### src/rtl/core_data_port_arbiter_pkg.sv
// Shared types and the round-robin search used by the core data-port arbiter.
package core_arb_pkg;

  localparam int unsigned N_PORTS_DEF = 4;
  localparam int unsigned ATOP_WIDTH  = 6;
  localparam int unsigned MAX_PORTS   = 32;
  localparam int unsigned MAX_IDX_W   = 5;

  typedef logic [$clog2(N_PORTS_DEF)-1:0] port_idx_t;

  typedef struct packed {
    logic                 found;
    logic [MAX_IDX_W-1:0] idx;
  } rr_result_t;

  // First set bit of req at or above ptr, wrapping at n (n <= MAX_PORTS, ptr < n).
  function automatic rr_result_t rr_select(input logic [MAX_PORTS-1:0] req,
                                           input logic [MAX_IDX_W-1:0] ptr,
                                           input int unsigned          n);
    rr_result_t  res;
    int unsigned j;
    res = '0;
    for (int unsigned i = 0; i < MAX_PORTS; i++) begin
      j = 32'(ptr) + i;
      if (j >= n) begin
        j = j - n;
      end
      if ((i < n) && !res.found && req[j[MAX_IDX_W-1:0]]) begin
        res.found = 1'b1;
        res.idx   = j[MAX_IDX_W-1:0];
      end
    end
    return res;
  endfunction

endpackage

### src/rtl/core_data_port_arbiter_if.sv
// Bundle of N parallel riscv-style data ports (req/gnt, in-order rvalid, shared rdata).
interface core_data_port_arbiter_if
  import core_arb_pkg::*;
#(
  parameter int unsigned N  = 1,
  parameter int unsigned AW = 32,
  parameter int unsigned DW = 32
) ();

  localparam int unsigned BE_W = DW / 8;

  logic [N-1:0]                 req;
  logic [N-1:0]                 gnt;
  logic [N-1:0]                 rvalid;
  logic [N-1:0]                 we;
  logic [N-1:0][BE_W-1:0]       be;
  logic [N-1:0][AW-1:0]         addr;
  logic [N-1:0][DW-1:0]         wdata;
  logic [N-1:0][ATOP_WIDTH-1:0] atop;
  logic [DW-1:0]                rdata;

  modport master (
    output req, we, be, addr, wdata, atop,
    input  gnt, rvalid, rdata
  );

  modport slave (
    input  req, we, be, addr, wdata, atop,
    output gnt, rvalid, rdata
  );

endinterface

### src/rtl/core_data_port_arbiter_id_fifo.sv
// Power-of-2 FIFO holding the requester index of each granted, unanswered transaction.
module core_arb_id_fifo #(
  parameter int unsigned DEPTH = 4,
  parameter type         T     = logic
) (
  input  logic clk_i,
  input  logic rst_i,
  input  logic push_i,
  input  T     data_i,
  input  logic pop_i,
  output logic empty_o,
  output logic full_o,
  output T     head_o
);

  localparam int unsigned PTR_W = $clog2(DEPTH) + 1;
  localparam int unsigned IDX_W = (DEPTH > 1) ? $clog2(DEPTH) : 1;

  logic [PTR_W-1:0] wptr_q;
  logic [PTR_W-1:0] rptr_q;
  logic [IDX_W-1:0] widx_s;
  logic [IDX_W-1:0] ridx_s;
  logic             do_push_s;
  logic             do_pop_s;
  T                 mem_q [DEPTH];

  // The extra pointer bit distinguishes full from empty.
  generate
    if (DEPTH == 1) begin : g_single
      assign widx_s = 1'b0;
      assign ridx_s = 1'b0;
    end else begin : g_multi
      assign widx_s = wptr_q[IDX_W-1:0];
      assign ridx_s = rptr_q[IDX_W-1:0];
    end
  endgenerate

  assign empty_o   = (wptr_q == rptr_q);
  assign full_o    = ((wptr_q - rptr_q) == PTR_W'(DEPTH));
  assign do_push_s = push_i && !full_o;
  assign do_pop_s  = pop_i && !empty_o;
  assign head_o    = mem_q[ridx_s];

  always_ff @(posedge clk_i or posedge rst_i) begin
    if (rst_i) begin
      wptr_q <= '0;
      rptr_q <= '0;
      for (int i = 0; i < int'(DEPTH); i++) begin
        mem_q[i] <= T'(1'b0);
      end
    end else begin
      if (do_push_s) begin
        mem_q[widx_s] <= data_i;
        wptr_q        <= wptr_q + PTR_W'(1);
      end
      if (do_pop_s) begin
        rptr_q <= rptr_q + PTR_W'(1);
      end
    end
  end

endmodule

### src/rtl/core_data_port_arbiter.sv
// Round-robin arbiter sharing one single-ported data-memory port between N_PORTS cores,
// routing in-order responses back through a FIFO of requester indices.
module core_data_port_arbiter
  import core_arb_pkg::*;
#(
  parameter int unsigned N_PORTS         = 4,
  parameter int unsigned MAX_OUTSTANDING = 4,
  parameter int unsigned ADDR_WIDTH      = 32,
  parameter int unsigned DATA_WIDTH      = 32
) (
  input  logic                      clk_i,
  input  logic                      rst_i,
  core_data_port_arbiter_if.slave   cores,
  core_data_port_arbiter_if.master  mem,
  output logic                      busy_o,
  output logic                      err_o
);

  localparam int unsigned IDX_W = (N_PORTS > 1) ? $clog2(N_PORTS) : 1;
  localparam int unsigned CNT_W = $clog2(MAX_OUTSTANDING + 1);

  typedef logic [IDX_W-1:0] idx_t;

  localparam idx_t             LAST_IDX = idx_t'(N_PORTS - 1);
  localparam logic [CNT_W-1:0] CNT_MAX  = CNT_W'(MAX_OUTSTANDING);

  logic             lock_valid_q, lock_valid_d;
  idx_t             lock_idx_q,   lock_idx_d;
  idx_t             rr_ptr_q,     rr_ptr_d;
  logic [CNT_W-1:0] count_q,      count_d;
  logic             err_q,        err_d;

  logic [MAX_PORTS-1:0] req_ext_s;
  rr_result_t           rr_res_s;
  idx_t                 winner_s;
  logic                 found_s;
  logic                 mem_req_s;
  logic                 handshake_s;
  logic                 pop_s;
  logic                 fifo_empty_s;
  logic                 fifo_full_s;
  idx_t                 fifo_head_s;
  logic [N_PORTS-1:0]   gnt_s;
  logic [N_PORTS-1:0]   rvalid_s;

  // Winner selection: a pending lock overrides the round-robin search.
  always_comb begin
    req_ext_s                = '0;
    req_ext_s[N_PORTS-1:0]   = cores.req;
    rr_res_s                 = rr_select(req_ext_s, MAX_IDX_W'(rr_ptr_q), N_PORTS);
    if (lock_valid_q && cores.req[lock_idx_q]) begin
      winner_s = lock_idx_q;
      found_s  = 1'b1;
    end else begin
      winner_s = idx_t'(rr_res_s.idx);
      found_s  = rr_res_s.found;
    end
  end

  // A full count blocks requests even when a response pops this cycle.
  assign mem_req_s   = found_s && (count_q < CNT_MAX) && !fifo_full_s;
  assign handshake_s = mem_req_s && mem.gnt[0];
  assign pop_s       = mem.rvalid[0] && !fifo_empty_s;

  // Grant and response steering back to the cores.
  always_comb begin
    if (handshake_s) begin
      gnt_s = N_PORTS'(1) << winner_s;
    end else begin
      gnt_s = '0;
    end
    if (pop_s) begin
      rvalid_s = N_PORTS'(1) << fifo_head_s;
    end else begin
      rvalid_s = '0;
    end
  end

  assign cores.gnt    = gnt_s;
  assign cores.rvalid = rvalid_s;
  assign cores.rdata  = mem.rdata;

  assign mem.req[0]   = mem_req_s;
  assign mem.we[0]    = cores.we[winner_s];
  assign mem.be[0]    = cores.be[winner_s];
  assign mem.addr[0]  = cores.addr[winner_s];
  assign mem.wdata[0] = cores.wdata[winner_s];
  assign mem.atop[0]  = cores.atop[winner_s];

  core_arb_id_fifo #(
    .DEPTH (MAX_OUTSTANDING),
    .T     (idx_t)
  ) u_id_fifo (
    .clk_i   (clk_i),
    .rst_i   (rst_i),
    .push_i  (handshake_s),
    .data_i  (winner_s),
    .pop_i   (pop_s),
    .empty_o (fifo_empty_s),
    .full_o  (fifo_full_s),
    .head_o  (fifo_head_s)
  );

  // Next-state for lock, round-robin pointer, outstanding count and error flag.
  always_comb begin
    lock_valid_d = lock_valid_q;
    lock_idx_d   = lock_idx_q;
    rr_ptr_d     = rr_ptr_q;
    count_d      = count_q;
    err_d        = err_q;

    if (handshake_s) begin
      lock_valid_d = 1'b0;
      if (winner_s == LAST_IDX) begin
        rr_ptr_d = '0;
      end else begin
        rr_ptr_d = winner_s + idx_t'(1);
      end
    end else if (mem_req_s) begin
      lock_valid_d = 1'b1;
      lock_idx_d   = winner_s;
    end else if (lock_valid_q && !cores.req[lock_idx_q]) begin
      lock_valid_d = 1'b0;
    end else begin
      lock_valid_d = lock_valid_q;
    end

    case ({handshake_s, pop_s})
      2'b10:   count_d = count_q + CNT_W'(1);
      2'b01:   count_d = count_q - CNT_W'(1);
      default: count_d = count_q;
    endcase

    if (mem.rvalid[0] && fifo_empty_s) begin
      err_d = 1'b1;
    end else begin
      err_d = err_q;
    end
  end

  // State registers with asynchronous clear.
  always_ff @(posedge clk_i or posedge rst_i) begin
    if (rst_i) begin
      lock_valid_q <= 1'b0;
      lock_idx_q   <= '0;
      rr_ptr_q     <= '0;
      count_q      <= '0;
      err_q        <= 1'b0;
    end else begin
      lock_valid_q <= lock_valid_d;
      lock_idx_q   <= lock_idx_d;
      rr_ptr_q     <= rr_ptr_d;
      count_q      <= count_d;
      err_q        <= err_d;
    end
  end

  assign busy_o = (count_q != '0);
  assign err_o  = err_q;

endmodule

### src/flat_wrapper.sv
// flat-port wrapper written by rule: the top's interface ports become plain ports
module core_data_port_arbiter_flat import core_arb_pkg::*;
#(
  parameter int unsigned N_PORTS         = 4,
  parameter int unsigned MAX_OUTSTANDING = 4,
  parameter int unsigned ADDR_WIDTH      = 32,
  parameter int unsigned DATA_WIDTH      = 32
)
  (clk_i, rst_i, busy_o, err_o, cores_req, cores_we, cores_be, cores_addr, cores_wdata, cores_atop, cores_gnt, cores_rvalid, cores_rdata, mem_req, mem_we, mem_be, mem_addr, mem_wdata, mem_atop, mem_gnt, mem_rvalid, mem_rdata);
  core_data_port_arbiter_if #(.N(4), .AW(32), .DW(32)) cores_i ();
  core_data_port_arbiter_if #(.N(1), .AW(32), .DW(32)) mem_i ();
  input  logic clk_i;
  input  logic rst_i;
  output logic busy_o;
  output logic err_o;
  input wire logic [$bits(cores_i.req)-1:0] cores_req;
  input wire logic [$bits(cores_i.we)-1:0] cores_we;
  input wire logic [$bits(cores_i.be)-1:0] cores_be;
  input wire logic [$bits(cores_i.addr)-1:0] cores_addr;
  input wire logic [$bits(cores_i.wdata)-1:0] cores_wdata;
  input wire logic [$bits(cores_i.atop)-1:0] cores_atop;
  output wire logic [$bits(cores_i.gnt)-1:0] cores_gnt;
  output wire logic [$bits(cores_i.rvalid)-1:0] cores_rvalid;
  output wire logic [$bits(cores_i.rdata)-1:0] cores_rdata;
  output wire logic [$bits(mem_i.req)-1:0] mem_req;
  output wire logic [$bits(mem_i.we)-1:0] mem_we;
  output wire logic [$bits(mem_i.be)-1:0] mem_be;
  output wire logic [$bits(mem_i.addr)-1:0] mem_addr;
  output wire logic [$bits(mem_i.wdata)-1:0] mem_wdata;
  output wire logic [$bits(mem_i.atop)-1:0] mem_atop;
  input wire logic [$bits(mem_i.gnt)-1:0] mem_gnt;
  input wire logic [$bits(mem_i.rvalid)-1:0] mem_rvalid;
  input wire logic [$bits(mem_i.rdata)-1:0] mem_rdata;
  assign cores_i.req = cores_req;
  assign cores_i.we = cores_we;
  assign cores_i.be = cores_be;
  assign cores_i.addr = cores_addr;
  assign cores_i.wdata = cores_wdata;
  assign cores_i.atop = cores_atop;
  assign cores_gnt = cores_i.gnt;
  assign cores_rvalid = cores_i.rvalid;
  assign cores_rdata = cores_i.rdata;
  assign mem_req = mem_i.req;
  assign mem_we = mem_i.we;
  assign mem_be = mem_i.be;
  assign mem_addr = mem_i.addr;
  assign mem_wdata = mem_i.wdata;
  assign mem_atop = mem_i.atop;
  assign mem_i.gnt = mem_gnt;
  assign mem_i.rvalid = mem_rvalid;
  assign mem_i.rdata = mem_rdata;
  core_data_port_arbiter #(.N_PORTS(N_PORTS), .MAX_OUTSTANDING(MAX_OUTSTANDING), .ADDR_WIDTH(ADDR_WIDTH), .DATA_WIDTH(DATA_WIDTH)) u_core (.clk_i(clk_i), .rst_i(rst_i), .cores(cores_i), .mem(mem_i), .busy_o(busy_o), .err_o(err_o));
endmodule
### config.mk
export PLATFORM = ihp-sg13g2
export DESIGN_NAME = core_data_port_arbiter_flat
export DESIGN_NICKNAME = d
export VERILOG_FILES = /design/src/rtl/core_data_port_arbiter_pkg.sv /design/src/rtl/core_data_port_arbiter_if.sv /design/src/rtl/core_data_port_arbiter_id_fifo.sv /design/src/rtl/core_data_port_arbiter.sv /design/src/flat_wrapper.sv
export SDC_FILE = /design/constraint.sdc
export NUM_CORES = 1
export LEC_CHECK = 0
export ABC_AREA = 0
export BUFFER_PORTS_ARGS = -buffer_cell sg13g2_buf_2
export CAP_MARGIN = 20
export CORE_MARGIN = 35
export CORE_UTILIZATION = 39
export CTS_BUF_LIST = sg13g2_buf_8
export DETAILED_ROUTE_END_ITERATION = 6
export HOLD_SLACK_MARGIN = 0.1
export PLACE_DENSITY = 0.95
export SLEW_MARGIN = 40
export SYNTH_ARGS = -nofsm -noshare
export SYNTH_HDL_FRONTEND = slang
export SYNTH_SLANG_ARGS = --single-unit
### constraint.sdc
create_clock -name clk_i -period 2.9 [get_ports clk_i]
set_clock_uncertainty 0.05 [all_clocks]
set_input_delay 0.435 -clock clk_i [delete_from_list [all_inputs] [get_ports clk_i]]
set_output_delay 0.435 -clock clk_i [all_outputs]
set_load 0.005 [all_outputs]
# == Yosys cells after proc, flatten, opt, wreduce, memory -nomap -nowiden ==
# Cells that the tools add are included.
# op_classes
n_bitwise,3
n_mux,43
order_cmp,14
n_eq_ne,5
shift,2
add_sub_neg,13
n_reduce_logical,23
# op_table
operator,n
binary-select mux 32 bit (select 2 bit),2
>= comparator 32 x 3 -> 1 bit (second input constant),3
two-way mux 32 bit,2
two-way mux 6 bit,5
< comparator 5 x 6 -> 1 bit (second input constant),4
binary-select mux 1 bit (select 5 bit),4
two-way mux 5 bit,4
subtractor 5 x 3 -> 5 bit (second input constant),3
logical AND 1 bit,13
binary-select mux 6 bit (select 2 bit),1
two-way mux 4 bit,3
two-way mux 1 bit,10
two-way mux 2 bit,5
adder 3 x 1 -> 3 bit (second input constant),3
binary-select mux 4 bit (select 2 bit),1
bitwise mux 8 bit,1
left shift 1 x 2 -> 4 bit (first input constant),2
adder 2 x 2 -> 3 bit (second input constant),2
>= comparator 3 bit (second input constant),2
zero test 1 bit,6
< comparator 2 x 3 -> 1 bit (second input constant),2
inverter 2 -> 3 bit,2
case mux 3 bit (2 select lines),1
nonzero test 3 bit,2
other kinds (18),20
# word_totals
ff_bits,23
elab_cells,114

# == Longest topological paths before layout ==
# Gate-level depths: netlist of run 1.
# depth
ltp_word,20
ltp_mapped,9

# == Hierarchy ==
# A second synthesis of run 1 with hierarchy kept.
# hier_totals
cells_unflattened,265
hier_area_um2,6078.2
# modules_own_cells
mod,area_each_um2,n_inst,cells_each
core_data_port_arbiter,4777.2,1,210
core_arb_id_fifo,1300.9,1,55

# == Worst setup path after synthesis of run 1 ==
# No wires, ideal clock.
# synth_path
path_type,input-to-output
start,input cores_req[1]
end,output mem_atop[1]
n_path_buf,2
path_slack_ps,1123
t_required_ps,2415
t_arrival_ps,1292
path_stages,7
cell_sequence,mux2_1 -> and3_2 -> nand2b_2 -> mux2_1 -> buf_8 -> buf_8 -> mux4_1
# synth_between
elab_chain_cells,15
word_cells_on_any_way,24
classes_between,17 x mux; 7 x reduce/logical
# synth_lines
item,line_no,source
from (decl),flat_wrapper.sv:16,input wire logic [$bits(cores_i.req)-1:0] cores_req;
binary-select mux 1 bit (select 5 bit),core_data_port_arbiter_pkg.sv:28,if ((i < n) && !res.found && req[j[MAX_IDX_W-1:0]]) begin
two-way mux 1 bit (implied by the code),core_data_port_arbiter_pkg.sv:28,
two-way mux 6 bit,core_data_port_arbiter_pkg.sv:28,
zero test 1 bit,core_data_port_arbiter_pkg.sv:28,
logical AND 1 bit,core_data_port_arbiter_pkg.sv:28,
two-way mux 6 bit,core_data_port_arbiter_pkg.sv:28,
zero test 1 bit,core_data_port_arbiter_pkg.sv:28,
logical AND 1 bit,core_data_port_arbiter_pkg.sv:28,
two-way mux 6 bit,core_data_port_arbiter_pkg.sv:28,
zero test 1 bit,core_data_port_arbiter_pkg.sv:28,
logical AND 1 bit,core_data_port_arbiter_pkg.sv:28,
two-way mux 6 bit,core_data_port_arbiter_pkg.sv:28,
two-way mux 2 bit (*),core_data_port_arbiter.sv:51,if (lock_valid_q && cores.req[lock_idx_q]) begin
binary-select mux 6 bit (select 2 bit) (*),core_data_port_arbiter.sv:88,assign mem.atop[0] = cores.atop[winner_s];
two-way mux 6 bit (implied by the code) (*),core_data_port_arbiter.sv:88,
to (decl),flat_wrapper.sv:30,output wire logic [$bits(mem_i.atop)-1:0] mem_atop;
# Mark *: on every way between the ends. The rest lies on a longest branch, timed or not. The select of a mux whose other input is x is not followed.

# == Worst setup path after layout of run 1 ==
# layout_path
start,input cores_req[1]
end,output mem_addr[3]
# layout_between
elab_chain_cells,15
word_cells_on_any_way,24
classes_between,17 x mux; 7 x reduce/logical
# layout_lines
item,line_no,source
binary-select mux 1 bit (select 5 bit),core_data_port_arbiter_pkg.sv:28,
two-way mux 1 bit (implied by the code),core_data_port_arbiter_pkg.sv:28,
two-way mux 6 bit,core_data_port_arbiter_pkg.sv:28,
zero test 1 bit,core_data_port_arbiter_pkg.sv:28,
logical AND 1 bit,core_data_port_arbiter_pkg.sv:28,
two-way mux 6 bit,core_data_port_arbiter_pkg.sv:28,
zero test 1 bit,core_data_port_arbiter_pkg.sv:28,
logical AND 1 bit,core_data_port_arbiter_pkg.sv:28,
two-way mux 6 bit,core_data_port_arbiter_pkg.sv:28,
zero test 1 bit,core_data_port_arbiter_pkg.sv:28,
logical AND 1 bit,core_data_port_arbiter_pkg.sv:28,
two-way mux 6 bit,core_data_port_arbiter_pkg.sv:28,
two-way mux 2 bit (*),core_data_port_arbiter.sv:51,
binary-select mux 32 bit (select 2 bit) (*),core_data_port_arbiter.sv:86,assign mem.addr[0] = cores.addr[winner_s];
two-way mux 32 bit (implied by the code) (*),core_data_port_arbiter.sv:86,
to (decl),flat_wrapper.sv:28,output wire logic [$bits(mem_i.addr)-1:0] mem_addr;
# Marked as above.

==> reports/metrics.yaml, run 1 <==
core_um2: 14290
worstPathCellList: "buf_2, mux2_1, and3_2, nand2b_2, mux2_1, buf_1, buf_1, mux4_1, buf_2"
status: "completed"
arrival_ps: 1890
cts_hold_buf: 0
drc: 0
synth_fp_nets: 593
placedCellCount: 623
clock_path_buffers: 2
grt_pass1_wl_um: 47970
ant_nets: 0
crit_slowest_cell: "mux2_1"
critical_path_peak_fanout: 7
place_congestion: 0.7409
cts_resized: 0
syn_inst: 253
period_needed_ps: 2372
leakage_nw: 409.2
cts_root_buf: "buf_8"
cts_setup_buffers: 0
dieHeight_um: 192.0
worst_slew_pin_slew_ps: 331.6
crit_path_max_incr_delay_ps: 270
wl_metal4_um: 1980
rows: 31
wl_metal2_um: 19200
syn_area_um2: 5808
start_util_pct: 40.65
fill_cells: 698
power_mw: 4.150
diodes: 0
power.density_nw_per_um2: 455.8
postSynthAreaPerCell_um2: 22.96
final_common_cell: "buf_2"
drv_fanout: 0
overflow: 0
drt_wl_total_um: 38420
worstPathRequired_ps: 2410
final_cell_mix: "buf_2 (399), mux4_1 (77), buf_1 (23), dfrbpq_1 (23), mux2_1 (12)"
drtIter0Drc: 432
hp-class: "reg -> reg"
numClockSinks: 23
area_delta_synth_final_pct: 56.76
post-route-util_pct: 63.73
ir_drop_mv: 4.548
grt_usage_pct: 13.09
fin_nets: 970
die_w_um: 192.0
htreeDepth: 2
hold_viol_final: 0
relSlewSlack_pct: 86.77
critPathKind: "in -> out"
fmax_mhz: 421.6
drive_gt1_share_pct: 65.98
vias: 4296
drv_slew: 0
finalSetupViolCount: 0
antenna_found_initial: 0
insertion_delay_ps: 140
drv_cap: 0
ys_types: 30
wl_per_cell_um: 61.08
io_buffers: 393
finalCritPeriodShare_pct: 81.80
cp-end-kind: "output pin"
yosys_register_bits: 23
path_buf_inv: 4
taps: 0
vias_per_cell: 6.830
grt_max_degree: 9
rsz0062_at_grt: "false"
metal3_length_um: 17240
path_clk_slew_ps: 30
ys.warnings.count: 1
crit_family: "buffers and inverters"
grt_pass1_vias: 4287
die_area_um2: 36880
cts_tree: "built"
dr.pass1.iters: 5
finalSetupTns_ps: 0
dp_hpwl_um: 35860
startpoint_type: "input port"
numCtsBuffers: 5
instances_no_fill: 629
yosysSeqAreaShare_pct: 19.40
ios: 458
==> sequential cells by signal (all words and copies together) (netlist names) <==
signal                   flops
u_core.u_id_fifo.mem_q       8
u_core.lock_valid_q          1
u_core.lock_idx_q            2
u_core.count_q               3
u_core.u_id_fifo.rptr_q      3
u_core.rr_ptr_q              2
u_core.u_id_fifo.wptr_q      3
u_core.err_o                 1
==> where the power goes <==
part,switching [mW],internal [mW],total [mW]
clock,0.0805,0.128,0.209
sequential,0.0954,0.653,0.749
combinational,1.29,1.90,3.19
==> through the flow <==
| stage | area, µm² | hold slack [ps] | setup WS [ps] |
|---|---|---|---|
| finish | 9105 | 235.4 | 527.9 |
| CTS | 9105 | 242.2 | 532.4 |
| detailed placement | 8981 | 233.0 | 540.0 |
| floorplan | 5808 | 215.6 | 1123 |
| global placement | 8981 | 226.0 | 642.3 |
| global route | 9105 | 254.6 | 455.1 |
==> worst paths after layout <==
path	slack, ps	startpoint	cells past startpoint	end
max in group asynchronous	1750	rst_i	4	u_core.lock_valid_q$_DFFE_PP0P_
min in group asynchronous	520	rst_i	2	u_core.u_id_fifo.rptr_q[0]$_DFFE_PP0P_
setup reg to reg	1270	u_core.rr_ptr_q[1]$_DFFE_PP0P_	7	u_core.rr_ptr_q[1]$_DFFE_PP0P_
hold / removal	240	u_core.err_o$_DFFE_PP0P_	1	u_core.err_o$_DFFE_PP0P_
hold reg to reg	240	u_core.err_o$_DFFE_PP0P_	1	u_core.err_o$_DFFE_PP0P_
setup / recovery	530	cores_req[1]	9	mem_addr[3]
==> cell usage after synthesis (all sizes together) <==
cell | count | area [µm²]
nor2 | 7 | 50.80
nand3b | 2 | 25.40
o21ai | 6 | 54.43
mux4 | 77 | 2934
a22oi | 1 | 10.85
xnor2 | 10 | 145.2
nor3 | 8 | 79.83
or3 | 2 | 25.40
and2 | 5 | 45.36
inv | 10 | 56.25
nor4 | 1 | 10.89
a21o | 2 | 25.40
and3 | 4 | 50.80
buf | 58 | 718.5
nand2 | 7 | 50.80
nand2b | 3 | 32.66
nand3 | 5 | 45.36
or2 | 1 | 9.072
a21oi | 6 | 54.43
mux2 | 12 | 217.7
dfrbpq | 23 | 1127
nor2b | 1 | 9.072
xor2 | 2 | 29.03
==> metal layers <==
metal	global-route usage [%]	vias to the layer above	share of wire (%)
Metal1	-	1836	-
Metal2	31.46	2163	50
Metal3	21.16	295	45
Metal4	0.8686	2	5.2
Metal5	0	-	0.010
==> cells by family after synthesis <==
logic type | count (synthesis) | share of synthesized area (%)
and+or+nand+nor | 46 | 7.498
buffers and inverters | 68 | 13.34
AOI/OAI and AO/OA | 15 | 2.499
DFF | 23 | 19.40
xor gates and xnor gates | 12 | 2.999
muxes | 89 | 54.26
==> area by class of cell <==
| class | count | area [µm²] | area share [%] |
|---|---|---|---|
| clock buffer | 5 | 117.9 | 1.295 |
| timing repair buffer | 428 | 3892 | 42.75 |
| clock inverter | 1 | 5.443 | 0.05978 |
| multi-input combinational | 162 | 3906 | 42.91 |
| inverter | 10 | 56.25 | 0.6178 |
| sequential | 23 | 1127 | 12.38 |
Note: power is estimated with default switching activity, not from simulation.
==> run 2: changes to the inputs <==
Settings changed: ABC_AREA 0 to 1, CORE_UTILIZATION 39 to 45.
Clock period 2.9 ns to 2.3 ns, I/O delays scaled along.
==> reports/metrics.yaml, run 2 <==
final_area_um2: 12840  # +41%
numClockSinks: 23  # unchanged
status: "completed"
period_needed_ps: 2203
cts_tree: "built"
grt_max_degree: 9  # unchanged
drive_gt1_share_pct: 40.07  # -26 points
cp-end-kind: "output pin"
synth_most_common_cell: "inv_1"
path_buf_inv: 6  # +2
critical_path_peak_fanout: 8  # +1
worst_slew_pin_slew_ps: 279.7  # -51.88 ps
crit_slowest_cell: "dfrbpq_2"
ys.warnings.count: 1  # unchanged
synth_fp_nets: 1315  # +120%
numCtsBuffers: 5  # unchanged
rows: 37  # +19%
antenna_found_initial: 0  # unchanged
area_delta_synth_final_pct: 36.40
largest_register: "u_core.u_id_fifo.mem_q"
place_congestion: 0.6380  # -14%
arrival_ps: 1810  # -80 ps
path_clk_slew_ps: 30  # about the same
largest_reg_flops: 8  # unchanged
finalCritPeriodShare_pct: 95.78
drv_slew: 0  # unchanged
io_buffers: 393  # unchanged
hold_viol_final: 0  # unchanged
vias: 7389  # +72%
core_um2: 20210  # +41%
start_util_pct: 46.57  # +5.9 points
yosys_register_bits: 23  # unchanged
fin_nets: 1726  # +78%
dieHeight_um: 214.6  # +12%
metal3_length_um: 17130  # -0.63%
grt_usage_pct: 11.06  # -2.0 points
finalSetupViolCount: 0  # unchanged
yosysSeqAreaShare_pct: 11.97  # -7.4 points
wl_per_cell_um: 29.78  # -51%
grt_pass1_wl_um: 55040  # +15%
fmax_mhz: 453.9
worstPathCellList: "buf_8, inv_8, nand2_1, nand2_2, nand2_1, nand2_1, nor2_2, nand2_1, nand2_1, nor2_1, nor2b_2, buf_8, buf_2, buf_1, nor3_2, nor2_1, nand2_1, buf_2"
taps: 0  # unchanged
dpl_cell_area_um2: 12590  # +40%
syn_inst: 975  # +290%
vias_per_cell: 5.335  # -22%
ys.flop_type: "dfrbpq_1"
yosysTopAreaCell: "nor3_1"
overflow: 0  # unchanged
postSynthAreaPerCell_um2: 9.653  # -58%
final_cell_mix: "buf_2 (425), inv_1 (181), nor3_1 (150)"
synth_area_leaders: "nor3_1 (15%), dfrbpq_1 (12%), nor2_1 (11%)"
syn_area_um2: 9411  # +62%
dp_hpwl_um: 37250  # +3.9%
startpoint_type: "flip-flop"
path_common_cell: "nand2_1"
drtIter0Drc: 624  # +44%
crit_family: "simple AND/OR/NAND/NOR gates"
final_common_cell: "buf_2"
synth_top_area_share_pct: 14.84  # -36 points
wl_metal4_um: 2259  # +14%
clock_path_buffers: 2  # unchanged
die_area_um2: 46060  # +25%
wl_metal2_um: 21860  # +14%
drv_fanout: 0  # unchanged
worstPathRequired_ps: 1900  # -510 ps
insertion_delay_ps: 150  # about the same
hp-class: "reg -> reg"
synth_common_cells: "inv_1 (180), nor3_1 (154), nor2_1 (143)"
drc: 0  # unchanged
critPathKind: "reg -> out"
relSlewSlack_pct: 88.84  # +2.1 points
ant_nets: 0  # unchanged
drv_cap: 0  # unchanged
ys_types: 25  # -17%
htreeDepth: 2  # unchanged
dr.pass1.iters: 7  # +2
grt_pass1_vias: 6870  # +60%
die_w_um: 214.6  # +12%
drt_wl_total_um: 41250  # +7.4%
cts_root_buf: "buf_8"
ios: 458  # unchanged
diodes: 0  # unchanged
crit_path_max_incr_delay_ps: 210  # -60 ps
-- run 2: stage by stage --
| stage | setup TNS (ps) | utilization (%) | hold slack (ps) | worst slack [ps] | instances |
|---|---|---|---|---|---|
| floorplan | 0 | - | 213.8 | 578.6 | 975 |
| global placement | 0 | 62.28 | 222.7 | 137.3 | 1378 |
| detailed placement | 0 | 62.31 | 230.7 | 39.08 | 1379 |
| CTS | 0 | 62.98 | 235.2 | 17.45 | 1385 |
| finish | 0 | 63.53 | 233.0 | 97.07 | 1385 |
| global route | -29.83 | 63.53 | 252.4 | -27.84 | 1385 |
-- run 2: worst paths after layout --
| check | startpoint | cells past startpoint | endpoint | slack (ps) |
|---|---|---|---|---|
| hold reg to reg | u_core.err_o$_DFFE_PP0P_ | 1 | u_core.err_o$_DFFE_PP0P_ | 230 |
| min in group asynchronous | rst_i | 2 | u_core.u_id_fifo.rptr_q[0]$_DFFE_PP0P_ | 390 |
| max in group asynchronous | rst_i | 3 | u_core.u_id_fifo.mem_q[5]$_DFFE_PP0P_ | 1510 |
| hold / removal | u_core.err_o$_DFFE_PP0P_ | 1 | u_core.err_o$_DFFE_PP0P_ | 230 |
| setup / recovery | u_core.rr_ptr_q[0]$_DFFE_PP0P_ | 18 | mem_wdata[22] | 100 |
| setup reg to reg | u_core.rr_ptr_q[0]$_DFFE_PP0P_ | 16 | u_core.u_id_fifo.mem_q[4]$_DFFE_PP0P_ | 640 |
-- run 2: per-layer routing --
metal | vias to the layer above | global-route usage [%] | part of all wire, %
Metal5 | - | 0 | 0
Metal4 | 0 | 0.3426 | 5.5
Metal3 | 363 | 17.01 | 42
Metal2 | 3324 | 28.06 | 53
Metal1 | 3702 | - | -
-- run 2: area by class of cell --
| type | instances | area (µm²) |
|---|---|---|
| timing repair buffer | 495 | 4523 |
| sequential | 23 | 1129 |
| clock buffer | 5 | 117.9 |
| multi-input combinational | 680 | 6064 |
| clock inverter | 1 | 5.443 |
| inverter | 181 | 997.9 |
| fill | 1110 | 7370 |
-- run 2: cell families (layout without fill, tap and decap cells) --
logic type	after synthesis	count (layout)	share of synthesized area [%]
buf+inv	272	682	24.02
simple gates	646	646	60.05
compound gates	25	25	2.563
flops	23	23	11.97
xor+xnor	9	9	1.388
-- run 2: timing repair --
item / in CTS / in global routing
resized for setup: 2 / 35
setup endpoints to repair: 13 / 74
setup buffers: 0 / 0
hold buffers: 0 / 0
pin swaps: 0 / 2
hold endpoints to repair: 0 / 0
-- run 2: worst register-to-register path, stage by stage (launching register included) --
cell	delay [ps]
dfrbpq_2	210
buf_8	100
inv_8	40
nand2_1	40
nand2_2	60
nand2_1	60
nand2_1	80
nor2_2	80
nand2_1	80
nand2_1	40
nor2_1	40
nor2b_2	130
buf_8	130
buf_1	80
buf_2	120
buf_1	110
a21oi_1	70
Power of run 2 is not shown: default switching activity piles up to over one toggle a cycle in this logic, so the estimate is an artifact.
